`src/rtl/mult_pkg.sv`:
```
// Shared types and sizing helpers for the sequential multiplier.
// Holds the controller state encoding and the iteration-counter width rule.
// Imported by the controller; the adder is width-parameterised only.
package mult_pkg;

  typedef enum logic [1:0] {IDLE, CALC, DONE} mult_state_t;

  // Counter must be able to represent 0..m, so it needs ceil(log2(m+1)) bits.
  function automatic int cnt_width(input int n);
    return $clog2(n + 1);
  endfunction

endpackage

```
`src/rtl/sum_N.sv`:
```
// m-bit unsigned ripple-carry adder with carry out.
// Purely combinational; the carry chain is the multiplier's critical path.
// No flow control: inputs to outputs in the same cycle.
module sum_N #(
  parameter int m = 4
) (
  input  logic [m-1:0] a,
  input  logic [m-1:0] b,
  output logic [m-1:0] y,
  output logic         cout
);

  logic [m:0] c;

  // Bit-serial carry propagation from LSB to MSB.
  always_comb begin
    c    = '0;
    y    = '0;
    for (int i = 0; i < m; i++) begin
      y[i]     = a[i] ^ b[i] ^ c[i];
      c[i + 1] = (a[i] & b[i]) | (c[i] & (a[i] ^ b[i]));
    end
    cout = c[m];
  end

endmodule

```
`src/rtl/mult_seq_n.sv`:
```
// Shift-and-add unsigned multiplier sharing one m-bit adder over m iterations.
// Latency: done pulses in the cycle after edge m (accepting edge = edge 0).
// start is only sampled in IDLE; requests during CALC/DONE are dropped.
module mult_seq_n
  import mult_pkg::*;
#(
  parameter int m = 4
) (
  input  logic           clk,
  input  logic           rst,
  input  logic           start,
  input  logic [m-1:0]   a,
  input  logic [m-1:0]   b,
  output logic           busy,
  output logic           done,
  output logic [2*m-1:0] p
);

  localparam int CW = cnt_width(m);

  mult_state_t       state, state_nxt;
  logic [m-1:0]      mcand;   // multiplicand
  logic [m-1:0]      acc;     // product high half
  logic [m-1:0]      mq;      // multiplier, shifted out as product low half fills in
  logic [CW-1:0]     cnt;
  logic [2*m-1:0]    p_r;

  logic [m-1:0]      add_b;
  logic [m-1:0]      sum_y;
  logic              sum_cout;
  logic [2*m-1:0]    shifted;
  logic              last_iter;

  sum_N #(.m(m)) u_sum (
    .a    (acc),
    .b    (add_b),
    .y    (sum_y),
    .cout (sum_cout)
  );

  // Carry is kept: {cout, y, Q} shifted right by one drops only Q[0].
  assign shifted   = {sum_cout, sum_y, mq[m-1:1]};
  assign last_iter = (cnt == CW'(m - 1));

  // Next-state decode and adder operand gating on the multiplier LSB.
  always_comb begin
    state_nxt = state;
    add_b     = mq[0] ? mcand : '0;
    case (state)
      IDLE:    if (start) state_nxt = CALC;
      CALC:    if (last_iter) state_nxt = DONE;
      DONE:    state_nxt = IDLE;
      default: state_nxt = IDLE;
    endcase
  end

  // State and datapath registers; reset aborts any operation and clears p.
  always_ff @(posedge clk) begin
    if (rst) begin
      state <= IDLE;
      mcand <= '0;
      acc   <= '0;
      mq    <= '0;
      cnt   <= '0;
      p_r   <= '0;
    end else begin
      state <= state_nxt;
      case (state)
        IDLE: begin
          if (start) begin
            mcand <= a;
            acc   <= '0;
            mq    <= b;
            cnt   <= '0;
          end
        end
        CALC: begin
          {acc, mq} <= shifted;
          cnt       <= cnt + CW'(1);
          if (last_iter) p_r <= shifted;
        end
        default: ;
      endcase
    end
  end

  assign busy = (state == CALC);
  assign done = (state == DONE);
  assign p    = p_r;

endmodule

```
`config.mk`:
```
export PLATFORM = ihp-sg13g2
export DESIGN_NAME = mult_seq_n
export DESIGN_NICKNAME = d
export VERILOG_FILES = /design/src/rtl/mult_pkg.sv /design/src/rtl/sum_N.sv /design/src/rtl/mult_seq_n.sv
export SDC_FILE = /design/constraint.sdc
export NUM_CORES = 1
export LEC_CHECK = 0
export ABC_AREA = 1
export BUFFER_PORTS_ARGS = -buffer_cell sg13g2_buf_2
export CORE_UTILIZATION = 55
export DETAILED_ROUTE_END_ITERATION = 6
export PLACE_DENSITY = 0.78
export REMOVE_ABC_BUFFERS = 1
export SLEW_MARGIN = 20
export SYNTH_ARGS = -nofsm -noshare
export SYNTH_HDL_FRONTEND = slang
export SYNTH_SLANG_ARGS = --single-unit
```
`constraint.sdc`:
```
create_clock -name clk -period 1.41 [get_ports clk]
set_clock_uncertainty 0.05 [all_clocks]
set_input_delay 0.0705 -clock clk [delete_from_list [all_inputs] [get_ports clk]]
set_output_delay 0.0705 -clock clk [all_outputs]
set_load 0.01 [all_outputs]
```
Yosys cells after proc, flatten, opt, wreduce, memory -nomap -nowiden
Index checks and enable logic that the tools add are counted.
- bits in registers: 25
- output and inout port bits: 10
- input bits: 11
- word-level logic and storage cells: 45
- multiplexer cells: 10
- reduce and logical (&&, ||, !) cells: 6
- add/subtract/negate cells: 1
- bitwise gates (word level): 17
- equality and inequality tests: 5
- operators with widths (operator ; number):
    one-hot mux 4 bit (2 select lines) ; 2
    2-to-1 mux 4 bit ; 3
    AND reduction 2 bit ; 4
    bitwise AND 1 bit ; 7
    XOR 1 bit ; 7
    one-hot mux 3 bit (2 select lines) ; 1
    2-to-1 mux 2 bit ; 2
    one-hot mux 2 bit (2 select lines) ; 1
    adder 3 x 1 -> 3 bit, second input constant ; 1
    == test 3 x 2 -> 1 bit, second input constant ; 1
    2-to-1 mux 3 bit ; 1
    OR 1 bit ; 3
    == test 2 x 1 -> 1 bit, second input constant ; 1
    == test 2 bit, second input constant ; 1
    logical NOT 2 bit ; 1
    inequality test 2 x 1 -> 1 bit, second input constant ; 1
    inequality test 2 bit, second input constant ; 1
    nonzero test 2 bit ; 1

Longest topological paths before layout
Gate-level depths: netlist of run 1.
- depth after elaboration: 9
- gate-level depth with buffers: 9
- depth with buffers taken out: 8

Modules after synthesis
A second synthesis of run 1 with hierarchy kept.
- cell total of the unflattened synthesis: 158
- area, all modules: 2371.3 um2
- modules (own cells, without submodules) (module ; area an instance (um2) ; seq. area each (um2) ; instances ; cells an instance):
    mult_seq_n ; 2171.7 ; 1224.7 ; 1 ; 138
    sum_N ; 199.6 ; 0.0 ; 1 ; 20

Worst setup path after synthesis of run 1
Ideal clock, no wire load.
- path kind: flip-flop to flip-flop
- start: register mq[0]
- end: register acc[3]
- path slack: 0.391 ns
- clock period less this slack: 1.019 ns
- path buffers: 1
- stages on the path, launching flop included: 10
- data arrival time: 0.845 ns
- setup time: 0.125 ns
- data required time: 1.235 ns
- cell sequence: dfrbpq_1 -> buf_8 -> nand3_1 -> o21ai_1 -> nand2_2 -> nand2_2 -> nand2_2 -> nand2_2 -> nand2_2 -> a21oi_2
- cells in the longest elaborated chain, start to end: 9
- elaborated cells between the ends (all ways): 15
- classes of those cells: 2 x mux; 13 x bitwise
- RTL lines (what ; RTL line ; source):
    start: declaration ; mult_seq_n.sv:24 ; logic [m-1:0] mq;
    start signal: assignment ; mult_seq_n.sv:78 ; {acc, mq} <= shifted;
    2-to-1 mux 4 bit * ; mult_seq_n.sv:48 ; add_b = mq[0] ? mcand : '0;
    bitwise AND 1 bit or XOR 1 bit (tied branches) ; sum_N.sv:21 ; c[i + 1] = (a[i] & b[i]) | (c[i] & (a[i] ^ b[i]));
    bitwise AND 1 bit ; sum_N.sv:21 ;
    OR 1 bit ; sum_N.sv:21 ;
    bitwise AND 1 bit ; sum_N.sv:21 ;
    OR 1 bit ; sum_N.sv:21 ;
    bitwise AND 1 bit ; sum_N.sv:21 ;
    OR 1 bit * ; sum_N.sv:21 ;
    one-hot mux 4 bit (2 select lines) * ; mult_seq_n.sv:68 ; case (state)
    end signal: assignment ; mult_seq_n.sv:78 ;
    end: declaration ; mult_seq_n.sv:23 ; logic [m-1:0] acc;
Every way passes the cells marked *; elsewhere a longest branch is shown, timed or not.
A chain may end at the register's enable or synchronous reset.

Worst setup path after layout of run 1
- start: register cnt[0]
- end: register p_r[1], in the netlist p[1]
- cells in the longest elaborated chain, start to end: 2
- RTL lines (what ; RTL line ; source):
    start: declaration ; mult_seq_n.sv:25 ; logic [CW-1:0] cnt;
    start signal: assignment ; mult_seq_n.sv:79 ; cnt <= cnt + CW'(1);
    == test 3 x 2 -> 1 bit ; mult_seq_n.sv:43 ; assign last_iter = (cnt == CW'(m - 1));
    AND reduction 2 bit (no source line) ; - ;
    end signal: assignment ; mult_seq_n.sv:80 ; if (last_iter) p_r <= shifted;
    end: declaration ; mult_seq_n.sv:26 ; logic [2*m-1:0] p_r;
No other way between the ends.

==> reports/qor.txt, run 1 <==
Vias -> 1,053
Core ar. -> 3800 sq um
IO Pins -> 21
Tmin final -> 1.23 ns
synth top area cells -> dfrbpq_1 (56%), a21oi_1 (5.8%), o21ai_1 (5.8%)
grt total ovfl -> 0
Yosys top cell area share -> 0.556
Row Count -> 16
data required time of the worst path -> 1.46 ns
GRT Total Usage -> 0.0629
hold_buf cts -> 0
first-pass GRT wire length -> 6390 microns
initial drt markers -> 111
post-cts sizing count -> 0
Syn Inst Count -> 136
DR vias/cell -> 5.51
antenna-violating nets left -> 0
Hold WC Path Type -> in2reg
Setup Fix Bufs, Post-CTS -> 0
Die Ht -> 98.3 microns
Yosys reg bits -> 25
area of the multi-input gates -> 815 sq um
final hold slack -> 0.00936 ns
vias in the first global route -> 1,084
Worst Slack Setup Final -> 0.180 ns
Critical Path End Type -> register
Worst IR Drop VDD -> 2.67 mV
Area Growth Syn to Fin -> 19.2%
total CTS buffers -> 5
largest net degree at the start of global routing -> 9
final instance area -> 2630 sq um
fmax -> 813 MHz
clk sinks -> 25
Clock Tree Buf Depth -> 2
Residual DRC -> 0
initial antenna violation count -> 0
final worst path period share -> 0.872
critical-path maximum fanout -> 6
placed cell area -> 2570 sq um
Max Slew Vio Count -> 0
max-fanout violation count -> 0
share of cells above drive strength 1 -> 0.194
area leader, netlist -> dfrbpq_1
Routed Wire Length -> 3900 microns
pre-CTS setup slack -> 0.208 ns
Routed WL per cell -> 20.4 microns
register area -> 1220 sq um
Max H-tree Level -> 2
Clock Latency Late Sink -> 0.21 ns
setup TNS -> 0 ns
Ys Warns -> 1
RSZ-0062 raised after global routing -> no
Post-Syn Area -> 2200 sq um
PD cells -> 490 nW/um^2
crit start category -> register
Starting Density -> 0.580
CTS tree -> done
Die X -> 98.3 microns
Die Area -> 9660 sq um
Crit Path Category -> reg2reg
Worst Tran Pin Value -> 0.191 ns
# Taps -> 0
Synth cell types -> 21
Nets -> 201
Clock transition at path regs -> 0.07 ns
IO buf count -> 20
Mean Syn Cell Area -> 16.2 sq um
Final Hold Viols -> 0
Root Driver -> buf_2
commonest cells after routing, fill and taps aside -> dfrbpq_1 (25), tiehi (25), buf_2 (25)
Max Cap Viol -> 0
Rel. slew slack -> 0.924
filler cell count -> 204
# diodes -> 0
P_leak -> 82.6 nW
gpl congestion -> 0.490
post-synthesis sequential area ratio -> 0.556
placed wire-length estimate -> 3190 microns
Initial DRT Pass Iterations -> 4
status -> finished, final reports clean
Worst Path Arrival -> 1.28 ns
final setup fails -> 0
cell type report:
class | count | share of cell area
flip-flops and latches | 25 | 0.466
clock buffers | 5 | 0.0173
multi-input cells | 88 | 0.310
repair buffers | 28 | 0.0912
tie cells | 25 | 0.0691
inverters | 17 | 0.0401
clock inverters | 3 | 0.00622
cells in the mapped netlist (all sizes together):
cell,count
a21oi,15
a221oi,3
a22oi,4
buf,5
dfrbpq,25
inv,17
nand2,15
nand3,9
nor2,17
nor2b,7
nor3,1
o21ai,14
tiehi,1
xnor2,2
xor2,1
power breakdown:
group / internal [mW] / total [mW] / switching [mW]
clock network: 0.0777 / 0.225 / 0.147
registers: 0.975 / 0.986 / 0.0117
logic: 0.0268 / 0.0749 / 0.0481
per-layer routing:
metal	track usage	up-vias	wire length, microns
Metal5	0	-	0
Metal1	-	552	-
Metal4	0.00311	0	139
Metal3	0.0878	31	1570
Metal2	0.172	470	2190
through the flow:
stage                     std cells  utilization  total power [mW]
after global routing            191        0.691              1.33
after floorplan                 155            -              1.05
after global placement          183        0.675              1.08
final                           191        0.691              1.29
after CTS                       191        0.691              1.29
after detailed placement        183        0.675              1.08
state kept, by name, summed over array words and instances, names as in the netlist:
name and cells:
mq 4, cnt 3, p 8, acc 4, mcand 4, state 2
final timing paths:
path,startpoint,endpoint,slack [ns],depth (start not counted)
max,cnt[0],p[1],0.18,8
min,a[2],mcand[2],0.009,3
max reg2reg,cnt[0],p[1],0.18,8
min reg2reg,p[3],p[3],0.25,2
worst max-delay path, cell delays in order (launching register included):
cell and delay [ns]:
dfrbpq_1 0.24, nand2_1 0.08, nor2_1 0.16, inv_1 0.09, nor2_2 0.13, inv_4 0.05
buf_1 0.14, a22oi_1 0.13, nor2_1 0.05
cell families (layout without fill, tap and decap cells):
kind of cell | count (synthesis) | after routing | share of synthesized area
other | 1 | 25 | 0.00329
AO/OA/AOI/OAI | 36 | 36 | 0.161
XOR/XNOR | 3 | 3 | 0.0198
flip-flops | 25 | 25 | 0.556
buffers and inverters | 22 | 53 | 0.0716
AND/OR/NAND/NOR | 49 | 49 | 0.188
No activity file was read; power rests on OpenSTA's default activity.
==> inputs of run 2 (changes only) <==
--- a/config.mk
+++ b/config.mk
@@ -7,9 +7,11 @@
 export LEC_CHECK = 0
 export ABC_AREA = 1
 export BUFFER_PORTS_ARGS = -buffer_cell sg13g2_buf_2
-export CORE_UTILIZATION = 55
+export CORE_ASPECT_RATIO = 1.1
+export CORE_UTILIZATION = 35
 export DETAILED_ROUTE_END_ITERATION = 6
-export PLACE_DENSITY = 0.78
+export HOLD_SLACK_MARGIN = 0.05
+export PLACE_DENSITY = 0.52
 export REMOVE_ABC_BUFFERS = 1
 export SLEW_MARGIN = 20
 export SYNTH_ARGS = -nofsm -noshare
==> run 2 against run 1 <==
Against the previous run:
- global-route usage down 1.8 points
- clock power up 33%
- sequential share of layout area down 2.3 points
- final cell count up 3.1%
- largest cell class unchanged
- highest routed layer unchanged
==> reports/qor.txt, run 2 (synthesis results as in run 1) <==
status -> finished, final reports clean (unchanged)
critical-path maximum fanout -> 8 (was 6)
Max H-tree Level -> 2 (unchanged)
most used cell, CP -> nor2_2 (was nor2_1)
largest net degree at the start of global routing -> 9 (unchanged)
# diodes -> 0 (unchanged)
area of the multi-input gates -> 815 sq um (unchanged)
Vias -> 990 (was 1,053)
Worst Tran Pin Value -> 0.226 ns (was 0.191 ns)
Final Hold Viols -> 0 (unchanged)
Clock transition at path regs -> 0.05 ns (was 0.07 ns)
gpl congestion -> 0.486 (was 0.490)
GRT Total Usage -> 0.0451 (was 0.0629)
Routed Wire Length -> 3870 microns (was 3900 microns)
setup TNS -> 0 ns (unchanged)
IO buf count -> 20 (unchanged)
DR vias/cell -> 5.03 (was 5.51)
# Taps -> 0 (unchanged)
master of the slowest instance on the critical path -> dfrbpq_1 (unchanged)
total CTS buffers -> 5 (unchanged)
CTS tree -> done (unchanged)
filler cell count -> 389 (was 204)
Routed WL per cell -> 19.7 microns (was 20.4 microns)
Root Driver -> buf_4 (was buf_2)
max-fanout violation count -> 0 (unchanged)
register area -> 1220 sq um (unchanged)
Initial DRT Pass Iterations -> 4 (unchanged)
crit start category -> register (unchanged)
CP Cell Sequence -> inv_4 > nor2_2 > inv_2 > nor2_2 > inv_4 > nor2_2 > inv_1 > o21ai_1 (was nand2_1 > nor2_1 > inv_1 > nor2_2 > inv_4 > buf_1 > a22oi_1 > nor2_1)
final worst path period share -> 0.824 (was 0.872)
Clock Latency Late Sink -> 0.19 ns (was 0.21 ns)
Critical Path End Type -> register (unchanged)
Die Ht -> 118 microns (was 98.3 microns)
Core ar. -> 5980 sq um (was 3800 sq um)
Tmin final -> 1.16 ns (was 1.23 ns)
Max Cap Viol -> 0 (unchanged)
Hold WC Path Type -> in2reg (unchanged)
Rel. slew slack -> 0.910 (was 0.924)
Clock Tree Buf Depth -> 2 (unchanged)
Row Count -> 21 (was 16)
max reg flops -> 8 (unchanged)
Total Power -> 1.38 mW (was 1.29 mW)
Nets -> 207 (was 201)
antenna-violating nets left -> 0 (unchanged)
commonest cells after routing, fill and taps aside -> dfrbpq_1 (25), tiehi (25), buf_2 (20) (was dfrbpq_1 (25), tiehi (25), buf_2 (25))
Residual DRC -> 0 (unchanged)
Worst Path Arrival -> 1.18 ns (was 1.28 ns)
P_leak -> 208 nW (was 82.6 nW)
Starting Density -> 0.369 (was 0.580)
IO Pins -> 21 (unchanged)
Die Area -> 13,100 sq um (was 9660 sq um)
vias in the first global route -> 1,063 (was 1,084)
data required time of the worst path -> 1.43 ns (was 1.46 ns)
fmax -> 861 MHz (was 813 MHz)
grt total ovfl -> 0 (unchanged)
RSZ-0062 raised after global routing -> no (unchanged)
Crit Path Category -> reg2reg (unchanged)
first-pass GRT wire length -> 6490 microns (was 6390 microns)
slowest stage delay, CP -> 0.23 ns (was 0.24 ns)
share of cells above drive strength 1 -> 0.188 (was 0.194)
Worst IR Drop VDD -> 3.98 mV (was 2.67 mV)
placed wire-length estimate -> 3050 microns (was 3190 microns)
final setup fails -> 0 (unchanged)
initial antenna violation count -> 0 (unchanged)
R2R Setup Slk -> 0.25 ns (was 0.18 ns)
PD cells -> 498 nW/um^2 (was 490 nW/um^2)
Max Slew Vio Count -> 0 (unchanged)
Area Growth Syn to Fin -> 25.3% (was 19.2%)
Die X -> 111 microns (was 98.3 microns)
initial drt markers -> 52 (was 111)
clk sinks -> 25 (unchanged)
## run 2: layer usage
metal   up-vias  wire length, microns  track usage
Metal5        -                     0            0
Metal4        0                    15            0
Metal3        6                  1670       0.0731
Metal2      418                  2190        0.112
Metal1      566                     -            -
## run 2: worst max-delay path, delay by kind of cell, from the launching register on
kind	cells	cell delay (ns)
simple gates	3	0.39
buf+inv	4	0.28
flops	1	0.23
compound gates	1	0.09
## run 2: path summary, 6_finish.rpt
kind                 start    end  cells past startpoint
setup / recovery  state[0]   p[4]                      8
setup reg to reg  state[0]   p[4]                      8
hold / removal        b[2]  mq[2]                      3
hold reg to reg       p[4]   p[4]                      2
## run 2: through the flow
step | instance area (sq um) | hold slack, ns | utilization | std cells | worst slack, ns
CTS | 2760 | 0.0509 | 0.462 | 197 | 0.231
global route | 2760 | 0.0594 | 0.462 | 197 | 0.115
detailed placement | 2560 | 0.212 | 0.428 | 182 | 0.247
floorplan | 2330 | 0.0704 | - | 155 | 0.384
finish | 2760 | 0.0568 | 0.462 | 197 | 0.248
global placement | 2560 | 0.211 | 0.428 | 182 | 0.263
## run 2: what timing repair did
item,in CTS,in global routing
hold buffers,7,0
endpoints found under the setup margin,0,0
setup buffers,0,0
gates resized for setup,0,0
hold endpoints to repair,10,0
## run 2: area by class of cell
| class | count | share of cell area |
|---|---|---|
| Sequential cell | 25 | 0.443 |
| Multi-Input combinational cell | 88 | 0.295 |
| Timing Repair Buffer | 34 | 0.125 |
| Tie cell | 25 | 0.0657 |
| Inverter | 17 | 0.0381 |
| Clock buffer | 5 | 0.0263 |
| Clock inverter | 3 | 0.00591 |
## run 2: power by group
| group | internal, mW | switching (mW) | total, mW |
|---|---|---|---|
| Sequential | 0.981 | 0.0102 | 0.991 |
| Clock | 0.138 | 0.161 | 0.299 |
| Combinational | 0.0368 | 0.0492 | 0.0859 |
| Total | 1.16 | 0.221 | 1.38 |
==> inputs of run 3 (changes only) <==
--- a/config.mk
+++ b/config.mk
@@ -5,7 +5,7 @@
 export SDC_FILE = /design/constraint.sdc
 export NUM_CORES = 1
 export LEC_CHECK = 0
-export ABC_AREA = 1
+export ABC_AREA = 0
 export BUFFER_PORTS_ARGS = -buffer_cell sg13g2_buf_2
 export CORE_ASPECT_RATIO = 1.1
 export CORE_UTILIZATION = 35
==> constraint.sdc (replaced) <==
create_clock -name clk -period 1.1 [get_ports clk]
set_clock_uncertainty 0.05 [all_clocks]
set_input_delay 0.055 -clock clk [delete_from_list [all_inputs] [get_ports clk]]
set_output_delay 0.055 -clock clk [all_outputs]
set_load 0.01 [all_outputs]
==> run 3 against run 2 <==
Against the previous run:
- non-clock buffer count up 3
- combinational power is 50% higher
- routed wire length up 17%
- fmax grew 14%
- sequential share of layout area is 4.2 points lower
- first-iteration DRC count fell by 19%
- largest power group unchanged
- highest routed layer unchanged
==> reports/qor.txt, run 3 <==
antenna-violating nets left -> 0 (unchanged)
CTS tree -> done (unchanged)
critical-path maximum fanout -> 4 (was 8)
Worst Hold Path Cells -> 4 (was 3)
reg2reg end -> acc[1] (was p[4])
worst setup path end -> acc[1] (was p[4])
Clock transition at path regs -> 0.05 ns (about the same)
Worst Tran Pin Value -> 0.295 ns (was 0.226 ns)
Routed Wire Length -> 4540 microns (was 3870 microns)
CP Launch Point -> mcand[0] (was state[0])
Metal2 WL -> 2430 microns (was 2190 microns)
Final Hold Viols -> 0 (unchanged)
setup TNS -> 0 ns (unchanged)
total CTS buffers -> 5 (unchanged)
Max Cap Viol -> 0 (unchanged)
Row Count -> 22 (was 21)
Yosys top cell area share -> 0.502 (was 0.556)
Die Area -> 14,000 sq um (was 13,100 sq um)
Metal3 wire length -> 2060 microns (was 1670 microns)
Initial DRT Pass Iterations -> 4 (unchanged)
Routed WL per cell -> 20.6 microns (was 19.7 microns)
Nets -> 231 (was 207)
vias in the first global route -> 1,265 (was 1,063)
fmax -> 980 MHz (was 861 MHz)
data required time of the worst path -> 1.13 ns (was 1.43 ns)
Ys Warns -> 1 (unchanged)
placed cell area -> 2880 sq um (was 2560 sq um)
Clock Latency Late Sink -> 0.20 ns (was 0.19 ns)
post-synthesis sequential area ratio -> 0.502 (was 0.556)
Root Driver -> buf_4 (unchanged)
placed wire-length estimate -> 3630 microns (was 3050 microns)
Max H-tree Level -> 2 (unchanged)
Top Metal Used -> Metal4 (unchanged)
# Taps -> 0 (unchanged)
Syn Inst Count -> 157 (was 136)
Starting Density -> 0.371 (was 0.369)
Rel. slew slack -> 0.882 (was 0.910)
Setup Fix Bufs, Post-CTS -> 0 (unchanged)
P_leak -> 230 nW (was 208 nW)
initial antenna violation count -> 0 (unchanged)
Worst IR Drop VDD -> 5.81 mV (was 3.98 mV)
Worst Path Arrival -> 1.05 ns (was 1.18 ns)
Clock Tree Buf Depth -> 2 (unchanged)
most common cell in the netlist -> dfrbpq_1 (unchanged)
DR WL Metal4 -> 56 microns (was 15 microns)
Critical Path End Type -> register (unchanged)
master of the slowest instance on the critical path -> dfrbpq_1 (unchanged)
commonest cells after routing, fill and taps aside -> tiehi (25), dfrbpq_1 (23), nand2_1 (21), buf_2 (21) (was dfrbpq_1 (25), tiehi (25), buf_2 (20))
RSZ-0062 raised after global routing -> yes (was no)
Final Non-Filler Cells -> 221 (was 197)
PD cells -> 584 nW/um^2 (was 498 nW/um^2)
area leader, netlist -> dfrbpq_1 (unchanged)
Core ar. -> 6590 sq um (was 5980 sq um)
final worst path period share -> 0.928 (was 0.824)
CP Cell Sequence -> a22oi_1 > or3_1 > a21o_1 > or4_1 > nand3_1 (was inv_4 > nor2_2 > inv_2 > nor2_2 > inv_4 > nor2_2 > inv_1 > o21ai_1)
Yosys reg bits -> 25 (unchanged)
grt total ovfl -> 0 (unchanged)
slowest stage delay, CP -> 0.22 ns (was 0.23 ns)
synth top area cells -> dfrbpq_1 (50%), nand2_1 (6.2%), a21oi_1 (4.8%) (was dfrbpq_1 (56%), a21oi_1 (5.8%), o21ai_1 (5.8%))
max-fanout violation count -> 0 (unchanged)
Max Slew Vio Count -> 0 (unchanged)
first-pass GRT wire length -> 7450 microns (was 6490 microns)
most common cell after layout, fill and taps aside -> tiehi
Die X -> 115 microns (was 111 microns)
reg-to-reg startpoint -> mcand[0] (was state[0])
Residual DRC -> 0 (unchanged)
initial drt markers -> 42 (was 52)
final instance area -> 3060 sq um (was 2760 sq um)
ys flop type -> dfrbpq_1 (unchanged)
Die Ht -> 123 microns (was 118 microns)
Mean Syn Cell Area -> 15.5 sq um (was 16.2 sq um)
Tmin final -> 1.02 ns (was 1.16 ns)
Synth cell types -> 31 (was 21)
Post-Syn Area -> 2440 sq um (was 2200 sq um)
Hold WC Path Type -> in2reg (unchanged)
cells on worst reg2reg path -> 5 (was 8)
status -> finished, final reports clean (unchanged)
IO buf count -> 20 (unchanged)
fin util -> 0.464 (was 0.462)
largest net degree at the start of global routing -> 9 (unchanged)
GRT Total Usage -> 0.0475 (was 0.0451)
commonest cells in the netlist -> dfrbpq_1 (25), nand2_1 (21), a21oi_1 (13), o21ai_1 (13), nor2_1 (11) (was dfrbpq_1 (25), a21oi_1 (14), inv_1 (14), nor2_1 (14), o21ai_1 (14))
DR vias/cell -> 5.48 (was 5.03)
max reg flops -> 8 (unchanged)
final setup fails -> 0 (unchanged)
crit start category -> register (unchanged)
placed insts -> 208 (was 182)
gpl congestion -> 0.456 (was 0.486)
IO Pins -> 21 (unchanged)
R2R Setup Slk -> 0.08 ns (was 0.25 ns)
Vias -> 1,210 (was 990)
Area Growth Syn to Fin -> 25.3% (about the same)
share of cells above drive strength 1 -> 0.181 (was 0.188)
Crit Path Category -> reg2reg (unchanged)
# diodes -> 0 (unchanged)
clk sinks -> 25 (unchanged)
## run 3: changes by cell type after synthesis, moves of 5 or more
cell / delta
a21o_1: +5
inv_1: -6
nand2_1: +11
nand2b_1: +6
nor2b_1: -5
nor3_1: +7
## run 3: worst max-delay path: cells and delay by family, from the launching register on
| family | cells | cell delay [ns] |
|---|---|---|
| AND/OR/NAND/NOR | 3 | 0.37 |
| AO/OA/AOI/OAI | 2 | 0.27 |
| flip-flops | 1 | 0.22 |
## run 3: worst min path at each step
stage	start	endpoint	slack [ns]
3_3_place_gp	a[3]	mcand[3]	0.18
4_1_cts	rst	acc[2]	0.09
2_1_floorplan	rst	acc[0]	0.06
3_5_place_dp	a[1]	mcand[1]	0.18
5_1_grt	rst	acc[1]	0.12
6_report	rst	acc[2]	0.1
## run 3: final cells by class
type | count | area [sq um]
fillers | 415 | 3530
flip-flops and latches | 25 | 1230
multi-input cells | 116 | 1120
repair buffers | 37 | 385
tie cells | 25 | 181
clock buffers | 5 | 72.6
inverters | 10 | 58.1
clock inverters | 3 | 16.3
## run 3: what timing repair did
action	in CTS	in global routing
endpoints found under the setup margin	0	6
endpoints found under the hold margin	5	0
hold buffers	5	0
resized for setup	0	3
## run 3: cells by family (layout without fill, tap and decap cells)
| group | after synthesis | in the layout | synth area share |
|---|---|---|---|
| DFF | 25 | 25 | 0.502 |
| buffers and inverters | 15 | 55 | 0.0394 |
| and+or+nand+nor | 73 | 73 | 0.268 |
| AOI/OAI and AO/OA | 40 | 40 | 0.170 |
| other | 1 | 25 | 0.00297 |
| xor gates and xnor gates | 3 | 3 | 0.0178 |
## run 3: metal layers
layer	GRT usage	up-vias
Metal1	-	666
Metal2	0.109	527
Metal3	0.0831	17
Metal4	0	0
Metal5	0	-
## run 3: power by group
group | switching, mW | total [mW] | internal (mW)
registers | 0.0176 | 1.27 | 1.26
logic | 0.0712 | 0.129 | 0.0573
clock network | 0.204 | 0.381 | 0.176
## run 3: per-stage QoR
step | setup slack (ns) | total power, mW | hold WS, ns
2_1_floorplan | 0.0766 | 1.35 | 0.0577
3_3_place_gp | 0.103 | 1.41 | 0.176
3_5_place_dp | 0.0735 | 1.41 | 0.178
4_1_cts | 0.0552 | 1.80 | 0.0927
5_1_grt | -0.00322 | 1.85 | 0.123
6_report | 0.0795 | 1.78 | 0.0961
